<file path="config.mk">
export PLATFORM = asap7
export DESIGN_NAME = uart_transmitter
export DESIGN_NICKNAME = d
export VERILOG_FILES = /design/src/rtl/uart_pkg.sv /design/src/rtl/uart_transmitter.sv
export SDC_FILE = /design/constraint.sdc
export NUM_CORES = 1
export LEC_CHECK = 0
export CORE_MARGIN = 1
export CORE_UTILIZATION = 45
export CORNER = TC
export CTS_BUF_LIST = BUFx8_ASAP7_75t_R
export CTS_CLUSTER_SIZE = 8
export DETAILED_ROUTE_END_ITERATION = 10
export DONT_BUFFER_PORTS = 1
export PLACE_DENSITY_LB_ADDON = 0.12
export SYNTH_ARGS = -nofsm -noshare
export SYNTH_HDL_FRONTEND = slang
export SYNTH_SLANG_ARGS = --single-unit
</file>
<file path="constraint.sdc">
# times in ps, capacitances in fF
create_clock -name clk -period 766 [get_ports clk]
set_clock_uncertainty 5 [all_clocks]
set_input_delay 114.9 -clock clk [delete_from_list [all_inputs] [get_ports clk]]
set_output_delay 114.9 -clock clk [all_outputs]
set_load 5 [all_outputs]
</file>
<file path="src/rtl/uart_pkg.sv">
// Shared UART definitions for the transmit and receive paths.
// Latency: n/a (types and constants only).
// Backpressure: n/a.
package uart_pkg;

  // clk_smp pulses per bit period; one baud generator feeds both directions.
  localparam int OVERSAMPLE = 16;

  // Transmit FSM encodings.
  typedef enum logic [2:0] {
    T_IDLE   = 3'd0,
    T_START  = 3'd1,
    T_DATA   = 3'd2,
    T_PARITY = 3'd3,
    T_STOP   = 3'd4
  } tx_state_t;

  // Receive FSM encodings, kept here so the receiver can share this package.
  typedef enum logic [0:0] {
    R_IDLE   = 1'b0,
    R_SAMPLE = 1'b1
  } rx_state_t;

  // Frame length in bit periods.
  function automatic int frame_bits(input int data_bits, input int parity_en,
                                    input int stop_bits);
    return 1 + data_bits + parity_en + stop_bits;
  endfunction

endpackage

</file>
<file path="src/rtl/uart_transmitter.sv">
// UART transmitter: serialises one byte per accepted request into start/data/[parity]/stop on txd.
// Latency: txd drives the start bit the clk after acceptance; txd_flag pulses as the last stop bit ends.
// Backpressure: txd_ready low from the clk after acceptance until frame end; requests while low are dropped.
//
// Ports:
//   clk, rst_n    system clock, asynchronous active-low reset
//   clk_smp       one-clk enable at OVERSAMPLE x baud (shared with the receiver)
//   txd_en/ready  request handshake, txd_data sampled on acceptance
//   txd           serial line, registered, idles high
//   txd_busy      high while a frame is in flight
//   txd_flag      one-clk pulse at end of frame
module uart_transmitter
  import uart_pkg::*;
#(
  parameter int DATA_BITS  = 8,
  parameter int PARITY_EN  = 0,
  parameter int PARITY_ODD = 0,
  parameter int STOP_BITS  = 1,
  parameter int OVERSAMPLE = uart_pkg::OVERSAMPLE
) (
  input  logic                 clk,
  input  logic                 rst_n,
  input  logic                 clk_smp,
  input  logic                 txd_en,
  input  logic [DATA_BITS-1:0] txd_data,
  output logic                 txd_ready,
  output logic                 txd,
  output logic                 txd_busy,
  output logic                 txd_flag
);

  localparam logic [3:0] SMP_LAST  = 4'(OVERSAMPLE - 1);
  localparam logic [2:0] DATA_LAST = 3'(DATA_BITS - 1);
  localparam logic [2:0] STOP_LAST = 3'(STOP_BITS - 1);
  localparam logic       PAR_INV   = (PARITY_ODD != 0);

  tx_state_t             state, state_nxt;
  logic [3:0]            smp_cnt, smp_cnt_nxt;
  logic [2:0]            bit_cnt, bit_cnt_nxt;
  logic [DATA_BITS-1:0]  shift_reg, shift_nxt;
  logic                  parity_bit, parity_nxt;
  logic                  txd_nxt;
  logic                  flag_nxt;
  logic                  bit_end;

  assign txd_ready = (state == T_IDLE);
  assign txd_busy  = (state != T_IDLE);
  assign bit_end   = clk_smp && (smp_cnt == SMP_LAST);

  always_comb begin
    state_nxt   = state;
    smp_cnt_nxt = smp_cnt;
    bit_cnt_nxt = bit_cnt;
    shift_nxt   = shift_reg;
    parity_nxt  = parity_bit;
    flag_nxt    = 1'b0;
    txd_nxt     = 1'b1;

    // The bit timer only runs inside a frame; it wraps at the bit boundary.
    if (state != T_IDLE && clk_smp) begin
      smp_cnt_nxt = bit_end ? 4'd0 : smp_cnt + 4'd1;
    end

    case (state)
      T_IDLE: begin
        if (txd_en) begin
          state_nxt   = T_START;
          smp_cnt_nxt = 4'd0;
          bit_cnt_nxt = 3'd0;
          shift_nxt   = txd_data;
          parity_nxt  = (^txd_data) ^ PAR_INV;
        end
      end
      T_START: begin
        if (bit_end) begin
          state_nxt   = T_DATA;
          bit_cnt_nxt = 3'd0;
        end
      end
      T_DATA: begin
        if (bit_end) begin
          shift_nxt = shift_reg >> 1;
          if (bit_cnt == DATA_LAST) begin
            bit_cnt_nxt = 3'd0;
            state_nxt   = (PARITY_EN != 0) ? T_PARITY : T_STOP;
          end else begin
            bit_cnt_nxt = bit_cnt + 3'd1;
          end
        end
      end
      T_PARITY: begin
        if (bit_end) begin
          state_nxt   = T_STOP;
          bit_cnt_nxt = 3'd0;
        end
      end
      T_STOP: begin
        // bit_cnt is reused to count stop bits.
        if (bit_end) begin
          if (bit_cnt == STOP_LAST) begin
            state_nxt   = T_IDLE;
            bit_cnt_nxt = 3'd0;
            flag_nxt    = 1'b1;
          end else begin
            bit_cnt_nxt = bit_cnt + 3'd1;
          end
        end
      end
      default: state_nxt = T_IDLE;
    endcase

    // txd is decoded from the next state so the registered pin lines up
    // with the state register and carries no combinational glitches.
    case (state_nxt)
      T_START:  txd_nxt = 1'b0;
      T_DATA:   txd_nxt = shift_nxt[0];
      T_PARITY: txd_nxt = parity_nxt;
      default:  txd_nxt = 1'b1;
    endcase
  end

  always_ff @(posedge clk or negedge rst_n) begin
    if (!rst_n) begin
      state      <= T_IDLE;
      smp_cnt    <= 4'd0;
      bit_cnt    <= 3'd0;
      shift_reg  <= '0;
      parity_bit <= 1'b0;
      txd        <= 1'b1;
      txd_flag   <= 1'b0;
    end else begin
      state      <= state_nxt;
      smp_cnt    <= smp_cnt_nxt;
      bit_cnt    <= bit_cnt_nxt;
      shift_reg  <= shift_nxt;
      parity_bit <= parity_nxt;
      txd        <= txd_nxt;
      txd_flag   <= flag_nxt;
    end
  end

endmodule

</file>
==> results of run 1 <==
[kinds of logic after synthesis]
family / after synthesis / synth area share (%)
compound gates: 35 / 22.04
simple gates: 31 / 17.03
buf+inv: 25 / 7.763
flops: 21 / 45.58
xor+xnor: 8 / 7.346
other cells: 1 / 0.2504
[through the flow]
step	utilization, %	instance area, sq um	setup WS (ps)	power [mW]	std cells
3_3_place_gp	52.47	19.19	437.4	0.1276	181
4_1_cts	54.03	19.76	384.0	0.1526	185
5_1_grt	54.03	19.76	377.0	0.1575	185
6_report	54.03	19.76	384.8	0.1520	185
3_5_place_dp	52.47	19.19	435.0	0.1287	181
2_1_floorplan	-	18.34	466.9	0.1254	141
[routing by layer]
layer | vias to the layer above | wire, um | GRT usage [%]
M2 | 655 | 110 | 11.73
M3 | 65 | 135 | 10.23
M6 | 0 | 0 | 0
M5 | 0 | 18 | 3.222
M7 | - | 0 | 0
M4 | 16 | 25 | 2.211
M1 | 437 | - | -
[synthesized netlist by cell type, drive strengths merged]
master and number:
DFFASRHQN 21, INV 21, AO21 10, AND3 9, AO32 8, AOI21 8, XNOR2 7, NAND2 6
OR3 5, AND2 4, BUF 4, OA21 4, AND4 2, OR5 2, AO221 1, AOI211 1
AOI22 1, NOR2 1, OA211 1, OAI21 1, OR2 1, OR4 1, TIEHI 1, XOR2 1
[power groups by stage]
| stage | Sequential (mW) | Clock, mW | Combinational [mW] |
|---|---|---|---|
| 3_3_place_gp | 0.0643 | 0 | 0.0634 |
| 6_report | 0.0641 | 0.0238 | 0.0641 |
| 2_1_floorplan | 0.0629 | 0 | 0.0625 |
| 5_1_grt | 0.0648 | 0.0253 | 0.0673 |
| 3_5_place_dp | 0.0645 | 0 | 0.0642 |
| 4_1_cts | 0.0640 | 0.0242 | 0.0644 |
[critical path, delay by kind of cell, from the launching register on]
kind	cells	cell delay [ps]
flip-flops	1	82
buffers and inverters	1	53
AND/OR/NAND/NOR	1	78
[worst max path at each step]
| stage | from | to | slack [ps] | depth (start not counted) |
|---|---|---|---|---|
| final | state[2]$_DFF_PN0_ | txd_busy | 385 | 2 |
| after global routing | state[2]$_DFF_PN0_ | txd_busy | 377 | 2 |
| after CTS | state[2]$_DFF_PN0_ | txd_busy | 384 | 2 |
| after detailed placement | state[2]$_DFF_PN0_ | txd_busy | 435 | 2 |
| after global placement | state[2]$_DFF_PN0_ | txd_busy | 437 | 2 |
| after floorplan | clk_smp | bit_cnt[1]$_DFFE_PN0P_ | 467 | 5 |
[cell type report]
cell class              count  area [sq um]  share of cell area (%)
inverters                  21        0.9185                   4.649
tie cells                  21        0.9185                   4.649
clock buffers               3        0.5249                   2.657
clock inverters             1       0.04374                  0.2214
flip-flops and latches     21         7.961                   40.30
multi-input cells          74         8.106                   41.03
well taps                  44         1.283                   6.494
==> flow_summary.html, run 1 <==
<table>
<tr><th>Metric</th><th>Value</th></tr>
<tr><th colspan="2">Status</th></tr>
<tr><td>Run status</td><td>complete, no violations</td></tr>
<tr><th colspan="2">Drt</th></tr>
<tr><td>Average detailed-routed wire length per instance</td><td>1.562 um</td></tr>
<tr><td>Post-route ant nets</td><td>0</td></tr>
<tr><td>Total number of vias</td><td>~1,200</td></tr>
<tr><td>Via density per instance</td><td>6.341</td></tr>
<tr><td>Post-detailed-route DRC marker count</td><td>0</td></tr>
<tr><td>Routed wire length</td><td>roughly 290 um</td></tr>
<tr><td>Number of DRC markers after the initial detailed-route iteration</td><td>9</td></tr>
<tr><td>Detailed-router iteration count before antenna repair</td><td>2</td></tr>
<tr><th colspan="2">GRT</th></tr>
<tr><td>Overflow left after global routing</td><td>0</td></tr>
<tr><td>Total global-route track usage</td><td>5.523%</td></tr>
<tr><td>First-pass GRT wire length</td><td>466 um</td></tr>
<tr><td>Pin count of the biggest net entering global routing</td><td>22</td></tr>
<tr><td>Via count of the first global-routing pass</td><td>1,065</td></tr>
<tr><th colspan="2">Worst setup path</th></tr>
<tr><td>Cells traversed along the worst timing path</td><td>AND3x1 &gt; INVx1</td></tr>
<tr><td>Critical Path Sink Type</td><td>output pin</td></tr>
<tr><td>CP Data Required Time</td><td>646 ps</td></tr>
<tr><td>Setup slack on the worst flop-to-flop path</td><td>457 ps</td></tr>
<tr><td>Longest individual stage delay on the worst path</td><td>just over 80 ps</td></tr>
<tr><td>Maximum fanout encountered on the critical timing path</td><td>8</td></tr>
<tr><td>Worst reg-to-reg path cell count</td><td>5</td></tr>
<tr><td>Worst setup SP type</td><td>register</td></tr>
<tr><td>RR Startpoint</td><td>state[2]$_DFF_PN0_</td></tr>
<tr><td>Worst path arrival time</td><td>261 ps</td></tr>
<tr><td>Critical path type</td><td>reg -&gt; out</td></tr>
<tr><td>Terminus of the critical flop-to-flop path</td><td>bit_cnt[1]$_DFFE_PN0P_</td></tr>
<tr><td>Master of the slowest instance on the critical path</td><td>DFFASRHQNx1_ASAP7_75t_R</td></tr>
<tr><th colspan="2">Clock tree</th></tr>
<tr><td>Number of gates resized after cts</td><td>0</td></tr>
<tr><td>Reg clk slew, reported paths</td><td>about 15 ps</td></tr>
<tr><td>Clock latency of the later-clocked register in the worst-skew pair</td><td>45 ps</td></tr>
<tr><td>TritonCTS clock tree</td><td>done</td></tr>
<tr><td># H-tree levels</td><td>1</td></tr>
<tr><td>TritonCTS Buffers</td><td>3</td></tr>
<tr><td>Post-CTS setup-driven buffer insertion count</td><td>0</td></tr>
<tr><td>CTS Hold Buffers Added</td><td>0</td></tr>
<tr><td>Clock Path Buffers</td><td>2</td></tr>
<tr><td>Cell at the root of the clock tree</td><td>BUFx8_ASAP7_75t_R</td></tr>
<tr><td>Number of sinks handled by clock tree synthesis</td><td>21</td></tr>
<tr><th colspan="2">STA</th></tr>
<tr><td>Highest achievable clock rate</td><td>2624 MHz</td></tr>
<tr><td>Finish-stage setup viols</td><td>0</td></tr>
<tr><td>Share of the cycle needed by the critical path after routing</td><td>49.76%</td></tr>
<tr><td>Time the worst path needs with I/O delays and setup</td><td>381.2 ps</td></tr>
<tr><td>Hold Fails Final Rpt</td><td>0</td></tr>
<tr><td>Tightest Pin Transition</td><td>about 110 ps</td></tr>
<tr><td>Final Hold Slack</td><td>38.82 ps</td></tr>
<tr><td>Setup TNS</td><td>0 ps</td></tr>
<tr><td>Slew HR</td><td>between 60% and 70%</td></tr>
<tr><td>Number of pins exceeding their max-slew limit in the final report</td><td>0</td></tr>
<tr><td>Setup repair after global routing missed its margin</td><td>false</td></tr>
<tr><th colspan="2">Pwr</th></tr>
<tr><td>Leakage component of the power</td><td>12.05 nW</td></tr>
<tr><td>Total power divided by cell area</td><td>7696 nW/um^2</td></tr>
<tr><td>Switching power</td><td>0.05825 mW</td></tr>
<tr><td>Combinational share of power</td><td>42.2%</td></tr>
<tr><td>Fraction of power consumed by sequential logic</td><td>between 40% and 50%</td></tr>
<tr><td>Clock network fraction of total power</td><td>15.7%</td></tr>
<tr><td>Proportion of total power due to net switching</td><td>38.31%</td></tr>
<tr><td>Worst-case vdd ir drop</td><td>0.002191 V</td></tr>
<tr><td>Cell Int Power</td><td>between 0.09 and 0.1 mW</td></tr>
<tr><th colspan="2">Layout</th></tr>
<tr><td>Top library cells by usage in the layout, fill and taps aside</td><td>22 x INVx1_ASAP7_75t_R, 21 x DFFASRHQNx1_ASAP7_75t_R, 21 x TIEHIx1_ASAP7_75t_R, 10 x AO21x1_ASAP7_75t_R, 9 x AND3x1_ASAP7_75t_R</td></tr>
<tr><td>Area growth syn-to-layout</td><td>13.10%</td></tr>
<tr><td>Most common library cell in the layout ignoring fill and taps</td><td>INVx1_ASAP7_75t_R</td></tr>
<tr><td># nets final</td><td>154</td></tr>
<tr><td>Number of inserted filler cells in the final layout</td><td>192</td></tr>
<tr><td>Antenna diodes</td><td>0</td></tr>
<tr><td>Fraction of layout instances using a drive strength above 1</td><td>17.73%</td></tr>
<tr><td>Max reg flops</td><td>8</td></tr>
<tr><th colspan="2">Synthesis</th></tr>
<tr><td>Cell taking the most area after synthesis</td><td>DFFASRHQNx1_ASAP7_75t_R</td></tr>
<tr><td>Netlist area before placement</td><td>17.47 sq um</td></tr>
<tr><td>Seq/Total Area, Yosys</td><td>45.58%</td></tr>
<tr><td>Biggest area contributors in the synthesized netlist</td><td>DFFASRHQNx1_ASAP7_75t_R 46%, XNOR2x2_ASAP7_75t_R 6.4%, AO32x1_ASAP7_75t_R 5.3%, AOI21x1_ASAP7_75t_R 5.3%, INVx1_ASAP7_75t_R 5.3%</td></tr>
<tr><td>Synthesized area per cell</td><td>0.1444 sq um</td></tr>
<tr><td>Synthesis warning total</td><td>1</td></tr>
<tr><td>Number of instances in the synthesized netlist</td><td>121</td></tr>
<tr><td>Area share of the largest cell type after synthesis</td><td>a little under half</td></tr>
<tr><td>Yosys cell types</td><td>28</td></tr>
<tr><td>Synthesis-stage register bit count</td><td>21</td></tr>
<tr><th colspan="2">Placed design</th></tr>
<tr><td>Post-detail-place hpwl</td><td>216.8 um</td></tr>
<tr><td>Final weighted congestion in routability-driven placement</td><td>0.4917</td></tr>
<tr><td>Count of buffers inserted at the top-level ports</td><td>0</td></tr>
<tr><th colspan="2">Die</th></tr>
<tr><td>Total number of placement rows</td><td>22</td></tr>
<tr><td>Vert. Die Dim</td><td>8.230 um</td></tr>
<tr><td>Area enclosed by the die boundary</td><td>around 68 sq um</td></tr>
<tr><td>Starting density of the core</td><td>47.77%</td></tr>
<tr><td># IOs</td><td>16</td></tr>
<tr><td>Die outline width</td><td>8.230 um</td></tr>
<tr><td>Core area</td><td>36.57 sq um</td></tr>
<tr><th colspan="2">Run</th></tr>
<tr><td>Number of max-cap violations</td><td>0</td></tr>
<tr><th colspan="2">Hold path</th></tr>
<tr><td>Min-delay worst type</td><td>in -&gt; async</td></tr>
</table>
Power figures use the tool's default switching activity.
==> inputs of run 2 (changes only) <==
==> constraint.sdc (replaced) <==
# times in ps, capacitances in fF
create_clock -name clk -period 310 [get_ports clk]
set_clock_uncertainty 5 [all_clocks]
set_input_delay 46.5 -clock clk [delete_from_list [all_inputs] [get_ports clk]]
set_output_delay 46.5 -clock clk [all_outputs]
set_load 5 [all_outputs]
==> run 2 against run 1 <==
Net effect: clock power up 150%; highest routed layer unchanged; critical path type unchanged; critical path depth is 2 higher; routed wire length grew 4.5%; critical endpoint unchanged; largest power group is now combinational logic.
==> flow_summary.html, run 2 (synthesis gave the netlist of run 1 again) <==
<table>
<tr><th>Metric</th><th>Value</th></tr>
<tr><th colspan="2">Clock tree</th></tr>
<tr><td>TritonCTS Buffers</td><td>3 (unchanged)</td></tr>
<tr><td>Clock latency of the later-clocked register in the worst-skew pair</td><td>45 ps (about the same)</td></tr>
<tr><td>Reg clk slew, reported paths</td><td>16 ps (about the same)</td></tr>
<tr><td>Clock Path Buffers</td><td>2 (unchanged)</td></tr>
<tr><td>Cell at the root of the clock tree</td><td>BUFx8_ASAP7_75t_R</td></tr>
<tr><td>TritonCTS clock tree</td><td>done</td></tr>
<tr><td># H-tree levels</td><td>1 (unchanged)</td></tr>
<tr><td>Number of sinks handled by clock tree synthesis</td><td>21 (unchanged)</td></tr>
<tr><th colspan="2">STA</th></tr>
<tr><td>Time the worst path needs with I/O delays and setup</td><td>296.2 ps</td></tr>
<tr><td>Tightest Pin Transition</td><td>94.48 ps (-17.67 ps)</td></tr>
<tr><td>Hold Fails Final Rpt</td><td>0 (unchanged)</td></tr>
<tr><td>Share of the cycle needed by the critical path after routing</td><td>between 90% and 100%</td></tr>
<tr><td>Highest achievable clock rate</td><td>3376 MHz</td></tr>
<tr><td>PnR worst setup slack</td><td>13.80 ps (-371.0 ps)</td></tr>
<tr><td>Setup TNS</td><td>0 ps (unchanged)</td></tr>
<tr><td>Finish-stage setup viols</td><td>0 (unchanged)</td></tr>
<tr><td>Slew HR</td><td>70.48% (+5.5 points)</td></tr>
<tr><td>Setup repair after global routing missed its margin</td><td>false</td></tr>
<tr><td>Number of pins exceeding their max-slew limit in the final report</td><td>0 (unchanged)</td></tr>
<tr><th colspan="2">Die</th></tr>
<tr><td>Core area</td><td>36.57 sq um (unchanged)</td></tr>
<tr><td>Total number of placement rows</td><td>22 (unchanged)</td></tr>
<tr><td># IOs</td><td>16 (unchanged)</td></tr>
<tr><td>Vert. Die Dim</td><td>8.230 um (unchanged)</td></tr>
<tr><td>Die outline width</td><td>8.230 um (unchanged)</td></tr>
<tr><td>Starting density of the core</td><td>47.77% (unchanged)</td></tr>
<tr><td>Area enclosed by the die boundary</td><td>67.73 sq um (unchanged)</td></tr>
<tr><th colspan="2">Hold path</th></tr>
<tr><td>Start point of the worst min-delay path</td><td>txd_en</td></tr>
<tr><td>Worst min-delay path endpoint</td><td>shift_reg[7]$_DFFE_PN0P_</td></tr>
<tr><td>Count of cells along the worst hold path</td><td>1</td></tr>
<tr><td>Min-delay worst type</td><td>in -&gt; reg</td></tr>
<tr><th colspan="2">Pwr</th></tr>
<tr><td>Leakage component of the power</td><td>12.81 nW (+6.3%)</td></tr>
<tr><td>Total power divided by cell area</td><td>19,040 nW/um^2 (+150%)</td></tr>
<tr><td>Worst-case vdd ir drop</td><td>0.004900 V (+120%)</td></tr>
<tr><th colspan="2">GRT</th></tr>
<tr><td>Via count of the first global-routing pass</td><td>1,122 (+5.4%)</td></tr>
<tr><td>Pin count of the biggest net entering global routing</td><td>22 (unchanged)</td></tr>
<tr><td>M2 Use GR</td><td>12.34% (+0.61 points)</td></tr>
<tr><td>First-pass GRT wire length</td><td>511 um (+9.7%)</td></tr>
<tr><td>Most utilized layer in the global route result</td><td>M2</td></tr>
<tr><td>Total global-route track usage</td><td>5.956% (+0.43 points)</td></tr>
<tr><td>Global routing usage on M4</td><td>2.457% (+0.25 points)</td></tr>
<tr><td>Overflow left after global routing</td><td>0 (unchanged)</td></tr>
<tr><td>M3 track demand over resource</td><td>12.08% (+1.8 points)</td></tr>
<tr><th colspan="2">Drt</th></tr>
<tr><td>Average detailed-routed wire length per instance</td><td>1.589 um (+1.7%)</td></tr>
<tr><td>Routed wire length</td><td>302 um (+4.5%)</td></tr>
<tr><td>Post-detailed-route DRC marker count</td><td>0 (unchanged)</td></tr>
<tr><td>Number of DRC markers after the initial detailed-route iteration</td><td>24 (+15)</td></tr>
<tr><td>Post-route ant nets</td><td>0 (unchanged)</td></tr>
<tr><td>Detailed-router iteration count before antenna repair</td><td>2 (unchanged)</td></tr>
<tr><td>Via density per instance</td><td>6.132 (-3.3%)</td></tr>
<tr><td>Total number of vias</td><td>1,165 (-0.68%)</td></tr>
<tr><th colspan="2">Worst setup path</th></tr>
<tr><td>Maximum fanout encountered on the critical timing path</td><td>6 (-2)</td></tr>
<tr><td>Worst reg-to-reg path cell count</td><td>5 (unchanged)</td></tr>
<tr><td>Critical path type</td><td>reg -&gt; out</td></tr>
<tr><td>Worst setup SP type</td><td>register</td></tr>
<tr><td>Worst path arrival time</td><td>245 ps (-17 ps)</td></tr>
<tr><td>Setup slack on the worst flop-to-flop path</td><td>43 ps (-414 ps)</td></tr>
<tr><td>Terminus of the critical flop-to-flop path</td><td>txd$_DFF_PN1_</td></tr>
<tr><td>Critical Path Sink Type</td><td>output pin</td></tr>
<tr><td>RR Startpoint</td><td>smp_cnt[1]$_DFF_PN0_</td></tr>
<tr><td>CP Data Required Time</td><td>259 ps (-388 ps)</td></tr>
<tr><th colspan="2">Placed design</th></tr>
<tr><td>Count of buffers inserted at the top-level ports</td><td>0 (unchanged)</td></tr>
<tr><td>Post-detail-place hpwl</td><td>228.1 um (+5.2%)</td></tr>
<tr><td>Final weighted congestion in routability-driven placement</td><td>0.4985 (+1.4%)</td></tr>
<tr><td>Pre-CTS worst setup slack</td><td>43.05 ps (-391.9 ps)</td></tr>
<tr><th colspan="2">Layout</th></tr>
<tr><td>Fraction of layout instances using a drive strength above 1</td><td>21.23% (+3.5 points)</td></tr>
<tr><td># nets final</td><td>159 (+3.2%)</td></tr>
<tr><td>Area growth syn-to-layout</td><td>15.61%</td></tr>
<tr><td>Max reg flops</td><td>8 (unchanged)</td></tr>
<tr><td>Most common library cell in the layout ignoring fill and taps</td><td>INVx1_ASAP7_75t_R</td></tr>
<tr><td>Number of inserted filler cells in the final layout</td><td>210 (+9.4%)</td></tr>
<tr><td>Antenna diodes</td><td>0 (unchanged)</td></tr>
<tr><td>Top library cells by usage in the layout, fill and taps aside</td><td>22 x INVx1_ASAP7_75t_R, 21 x DFFASRHQNx1_ASAP7_75t_R, 21 x TIEHIx1_ASAP7_75t_R, 10 x AO21x1_ASAP7_75t_R</td></tr>
<tr><th colspan="2">Run</th></tr>
<tr><td>Number of max-cap violations</td><td>0 (unchanged)</td></tr>
<tr><th colspan="2">Status</th></tr>
<tr><td>Run status</td><td>complete, no violations</td></tr>
</table>
## run 2: final cells by class
type	count	area (sq um)	area share [%]
clock buffer	3	0.5249	2.599
clock inverter	1	0.04374	0.2166
inverter	21	0.9185	4.549
multi-input combinational	74	8.121	40.22
sequential	21	7.961	39.42
tap	44	1.283	6.354
tie	21	0.9185	4.549
timing repair buffer	5	0.4228	2.094
## run 2: worst max path at each step
| stage | from | endpoint | slack [ps] |
|---|---|---|---|
| detailed placement | state[0]$_DFF_PN0_ | smp_cnt[3]$_DFF_PN0_ | 43 |
| global route | state[1]$_DFF_PN0_ | txd_busy | 8 |
| floorplan | state[2]$_DFF_PN0_ | bit_cnt[1]$_DFFE_PN0P_ | 52 |
| finish | state[1]$_DFF_PN0_ | txd_busy | 14 |
| global placement | smp_cnt[1]$_DFF_PN0_ | shift_reg[7]$_DFFE_PN0P_ | 46 |
| CTS | state[1]$_DFF_PN0_ | txd_busy | 6 |
## run 2: stage by stage
stage / cell area [sq um] / power (mW) / utilization (%) / hold WS [ps] / std cells
2_1_floorplan: 18.34 / 0.3098 / - / 14.83 / 141
3_3_place_gp: 19.54 / 0.3225 / 53.43 / 17.95 / 185
3_5_place_dp: 19.54 / 0.3251 / 53.43 / 17.82 / 185
4_1_cts: 20.18 / 0.3854 / 55.18 / 2.466 / 190
5_1_grt: 20.19 / 0.3995 / 55.22 / 2.193 / 190
6_report: 20.19 / 0.3844 / 55.22 / 2.699 / 190
## run 2: timing repair
item	CTS	global route
gates resized for setup	0	1
setup buffers	0	0
endpoints found under the hold margin	21	0
setup endpoints to repair	0	1
hold buffers	1	0
## run 2: power by group
part,leakage (nW),switching [mW],internal (mW),total (mW)
clock,0.742,0.0249,0.0336,0.0584
combinational,8.53,0.0901,0.0778,0.168
sequential,3.53,0.0316,0.126,0.158
## run 2: critical path, cell delays in order (launching register included)
cell and delay, ps:
DFFASRHQNx1_ASAP7_75t_R 76, AND3x2_ASAP7_75t_R 51, BUFx3_ASAP7_75t_R 32, INVx1_ASAP7_75t_R 14, BUFx3_ASAP7_75t_R 25
## run 2: layer usage
layer | wire [um] | part of all wire [%] | vias up
M1 | - | - | 447
M2 | 109 | 36 | 641
M3 | 148 | 49 | 64
M4 | 30 | 9.9 | 13
M5 | 13 | 4.3 | 0
M6 | 0 | 0 | 0
M7 | 0 | 0 | -
==> inputs of run 3 (changes only) <==
--- a/config.mk
+++ b/config.mk
@@ -5,10 +5,12 @@
 export SDC_FILE = /design/constraint.sdc
 export NUM_CORES = 1
 export LEC_CHECK = 0
+export ABC_AREA = 0
 export CORE_MARGIN = 1
 export CORE_UTILIZATION = 45
 export CORNER = TC
 export CTS_BUF_LIST = BUFx8_ASAP7_75t_R
+export CTS_CLUSTER_DIAMETER = 30
 export CTS_CLUSTER_SIZE = 8
 export DETAILED_ROUTE_END_ITERATION = 10
 export DONT_BUFFER_PORTS = 1
==> constraint.sdc (replaced) <==
# times in ps, capacitances in fF
create_clock -name clk -period 280 [get_ports clk]
set_clock_uncertainty 5 [all_clocks]
set_input_delay 42 -clock clk [delete_from_list [all_inputs] [get_ports clk]]
set_output_delay 42 -clock clk [all_outputs]
set_load 5 [all_outputs]
==> run 3 against run 2 <==
Net effect: critical path depth unchanged; register-to-register slack lost 25 ps; combinational power is 25% higher; final cell count up 3.2%; die area stayed put; routed wire length grew 0.66%; utilization is 1.6 points higher; non-clock buffer count grew 6; first-iteration DRC count up 50%; global-route usage fell by 0.23 points; clock power is 11% higher.
==> flow_summary.html, run 3 (synthesis gave the netlist of run 1 again) <==
<table>
<tr><th>Metric</th><th>Value</th></tr>
<tr><th colspan="2">GRT</th></tr>
<tr><td>Global routing usage on M4</td><td>1.843% (-0.61 points)</td></tr>
<tr><td>Pin count of the biggest net entering global routing</td><td>22 (unchanged)</td></tr>
<tr><td>M2 Use GR</td><td>12.26% (-0.077 points)</td></tr>
<tr><td>M3 track demand over resource</td><td>11.70% (-0.38 points)</td></tr>
<tr><td>Via count of the first global-routing pass</td><td>1,080 (-3.7%)</td></tr>
<tr><td>Overflow left after global routing</td><td>0 (unchanged)</td></tr>
<tr><td>First-pass GRT wire length</td><td>492 um (-3.7%)</td></tr>
<tr><td>Total global-route track usage</td><td>5.726% (-0.23 points)</td></tr>
<tr><td>Most utilized layer in the global route result</td><td>M2</td></tr>
<tr><th colspan="2">Worst setup path</th></tr>
<tr><td>Most repeated library cell on the critical path</td><td>BUFx3_ASAP7_75t_R</td></tr>
<tr><td>Critical path type</td><td>reg -&gt; out</td></tr>
<tr><td>CP Data Required Time</td><td>233 ps (-25 ps)</td></tr>
<tr><td>Worst setup SP type</td><td>register</td></tr>
<tr><td>Longest individual stage delay on the worst path</td><td>69 ps (-6 ps)</td></tr>
<tr><td>Crit path buffers/inverters</td><td>3 (unchanged)</td></tr>
<tr><td>Critical Path Sink Type</td><td>output pin</td></tr>
<tr><td>Cell class contributing the biggest share of worst-path delay</td><td>flip-flops</td></tr>
<tr><td>Master of the slowest instance on the critical path</td><td>DFFASRHQNx1_ASAP7_75t_R</td></tr>
<tr><td>Cells traversed along the worst timing path</td><td>AND3x4 &gt; BUFx3 &gt; INVx1 &gt; BUFx3</td></tr>
<tr><td>Maximum fanout encountered on the critical timing path</td><td>7 (+1)</td></tr>
<tr><td>Worst path arrival time</td><td>225 ps (-19 ps)</td></tr>
<tr><th colspan="2">Layout</th></tr>
<tr><td># nets final</td><td>165 (+3.8%)</td></tr>
<tr><td>Antenna diodes</td><td>0 (unchanged)</td></tr>
<tr><td>Max reg flops</td><td>8 (unchanged)</td></tr>
<tr><td>Cell area after layout</td><td>20.79 sq um (+3.0%)</td></tr>
<tr><td>Most common library cell in the layout ignoring fill and taps</td><td>INVx1_ASAP7_75t_R</td></tr>
<tr><td>Top library cells by usage in the layout, fill and taps aside</td><td>22 x INVx1_ASAP7_75t_R, 21 x DFFASRHQNx1_ASAP7_75t_R, 21 x TIEHIx1_ASAP7_75t_R, 10 x AO21x1_ASAP7_75t_R</td></tr>
<tr><td>Area growth syn-to-layout</td><td>19.03%</td></tr>
<tr><td>Fraction of layout instances using a drive strength above 1</td><td>24.34% (+3.1 points)</td></tr>
<tr><th colspan="2">STA</th></tr>
<tr><td>Number of pins exceeding their max-slew limit in the final report</td><td>0 (unchanged)</td></tr>
<tr><td>Slew HR</td><td>70.91% (+0.44 points)</td></tr>
<tr><td>Finish-stage setup viols</td><td>0 (unchanged)</td></tr>
<tr><td>Tightest Pin Transition</td><td>93.08 ps (-1.397 ps)</td></tr>
<tr><td>Setup TNS</td><td>0 ps (unchanged)</td></tr>
<tr><td>Share of the cycle needed by the critical path after routing</td><td>97.22%</td></tr>
<tr><td>Time the worst path needs with I/O delays and setup</td><td>272.2 ps</td></tr>
<tr><td>Setup repair after global routing missed its margin</td><td>false</td></tr>
<tr><td>Hold Fails Final Rpt</td><td>0 (unchanged)</td></tr>
<tr><td>Highest achievable clock rate</td><td>3674 MHz</td></tr>
<tr><th colspan="2">Die</th></tr>
<tr><td># IOs</td><td>16 (unchanged)</td></tr>
<tr><td>Starting density of the core</td><td>47.77% (unchanged)</td></tr>
<tr><td>Area enclosed by the die boundary</td><td>67.73 sq um (unchanged)</td></tr>
<tr><td>Total number of placement rows</td><td>22 (unchanged)</td></tr>
<tr><td>Vert. Die Dim</td><td>8.230 um (unchanged)</td></tr>
<tr><td>Core area</td><td>36.57 sq um (unchanged)</td></tr>
<tr><td>Die outline width</td><td>8.230 um (unchanged)</td></tr>
<tr><th colspan="2">Run</th></tr>
<tr><td>Number of max-cap violations</td><td>0 (unchanged)</td></tr>
<tr><th colspan="2">Pwr</th></tr>
<tr><td>Worst-case vdd ir drop</td><td>0.005710 V (+17%)</td></tr>
<tr><td>Total power divided by cell area</td><td>21,240 nW/um^2 (+12%)</td></tr>
<tr><td>Leakage component of the power</td><td>13.48 nW (+5.2%)</td></tr>
<tr><td>Overall power</td><td>0.4417 mW (+15%)</td></tr>
<tr><th colspan="2">Status</th></tr>
<tr><td>Run status</td><td>complete, no violations</td></tr>
<tr><th colspan="2">Clock tree</th></tr>
<tr><td>TritonCTS clock tree</td><td>done</td></tr>
<tr><td>Number of sinks handled by clock tree synthesis</td><td>21 (unchanged)</td></tr>
<tr><td>Clock Path Buffers</td><td>2 (unchanged)</td></tr>
<tr><td>TritonCTS Buffers</td><td>3 (unchanged)</td></tr>
<tr><td>Post-CTS setup-driven buffer insertion count</td><td>0 (unchanged)</td></tr>
<tr><td># H-tree levels</td><td>1 (unchanged)</td></tr>
<tr><td>Clock latency of the later-clocked register in the worst-skew pair</td><td>45 ps (about the same)</td></tr>
<tr><td>Cell at the root of the clock tree</td><td>BUFx8_ASAP7_75t_R</td></tr>
<tr><td>Reg clk slew, reported paths</td><td>15 ps (about the same)</td></tr>
<tr><th colspan="2">Drt</th></tr>
<tr><td>Via density per instance</td><td>6.173 (+0.68%)</td></tr>
<tr><td>Post-route ant nets</td><td>0 (unchanged)</td></tr>
<tr><td>Average detailed-routed wire length per instance</td><td>1.551 um (-2.4%)</td></tr>
<tr><td>Post-detailed-route DRC marker count</td><td>0 (unchanged)</td></tr>
<tr><td>Number of DRC markers after the initial detailed-route iteration</td><td>36 (+50%)</td></tr>
<tr><td>Total number of vias</td><td>1,210 (+3.9%)</td></tr>
<tr><td>Routed wire length</td><td>304 um (+0.66%)</td></tr>
<tr><td>Detailed-router iteration count before antenna repair</td><td>2 (unchanged)</td></tr>
<tr><th colspan="2">Placed design</th></tr>
<tr><td>Post-detail-place hpwl</td><td>232.7 um (+2.0%)</td></tr>
<tr><td>Placed cell areas</td><td>19.89 sq um (+1.8%)</td></tr>
<tr><td>Count of buffers inserted at the top-level ports</td><td>0 (unchanged)</td></tr>
<tr><td>Final weighted congestion in routability-driven placement</td><td>0.4960 (-0.50%)</td></tr>
<tr><th colspan="2">Hold path</th></tr>
<tr><td>Min-delay worst type</td><td>in -&gt; reg</td></tr>
</table>
==> run 3: cell types whose count changed in the layout (fill, tap and decap cells not counted) <==
cell	previous run	this run
AND3x2_ASAP7_75t_R	1	0
AND3x4_ASAP7_75t_R	0	1
BUFx2_ASAP7_75t_R	1	3
BUFx3_ASAP7_75t_R	4	8
==> run 3: worst paths after layout <==
path | slack, ps | cells past startpoint | from | endpoint
setup / recovery | 8 | 4 | state[0]$_DFF_PN0_ | txd_busy
hold / removal | 2 | 1 | txd_en | state[0]$_DFF_PN0_
setup reg to reg | 18 | 4 | smp_cnt[1]$_DFF_PN0_ | shift_reg[7]$_DFFE_PN0P_
hold reg to reg | 57 | 1 | bit_cnt[2]$_DFFE_PN0P_ | bit_cnt[2]$_DFFE_PN0P_
max in group asynchronous | 219 | 1 | rst_n | txd$_DFF_PN1_
min in group asynchronous | 3 | 1 | rst_n | bit_cnt[1]$_DFFE_PN0P_
==> run 3: stage by stage <==
| stage | std cells | utilization [%] | worst slack (ps) | hold slack (ps) |
|---|---|---|---|---|
| after floorplan | 141 | - | 22.03 | 10.33 |
| after global placement | 189 | 54.39 | 23.86 | 13.56 |
| after detailed placement | 189 | 54.39 | 21.28 | 14.33 |
| after CTS | 196 | 56.58 | 4.630 | 1.013 |
| after global routing | 196 | 56.86 | 0.5611 | 0.9311 |
| final | 196 | 56.86 | 7.792 | 1.550 |
==> run 3: layout make-up <==
| class | instances | area (sq um) |
|---|---|---|
| clock inverters | 1 | 0.04374 |
| repair buffers | 11 | 0.9185 |
| fillers | 196 | 15.78 |
| flip-flops and latches | 21 | 7.961 |
| multi-input cells | 74 | 8.223 |
| tie cells | 21 | 0.9185 |
| clock buffers | 3 | 0.5249 |
| well taps | 44 | 1.283 |
| inverters | 21 | 0.9185 |
==> run 3: power breakdown <==
group | total, mW | internal [mW] | switching, mW
Clock | 0.0647 | 0.0372 | 0.0275
Combinational | 0.210 | 0.0980 | 0.112
Sequential | 0.167 | 0.140 | 0.0271
==> run 3: per-layer routing <==
layer  wire, um  vias to the layer above
M1            -                      459
M2          112                      675
M3          153                       62
M4           24                       14
M5           14                        0
M6            0                        0
M7            0                        -
==> run 3: repair_timing <==
| action | CTS | global route |
|---|---|---|
| endpoints found under the setup margin | 1 | 1 |
| hold endpoints to repair | 22 | 0 |
| cloned | 0 | 0 |
| gates resized for setup | 1 | 1 |
| hold buffers | 3 | 0 |
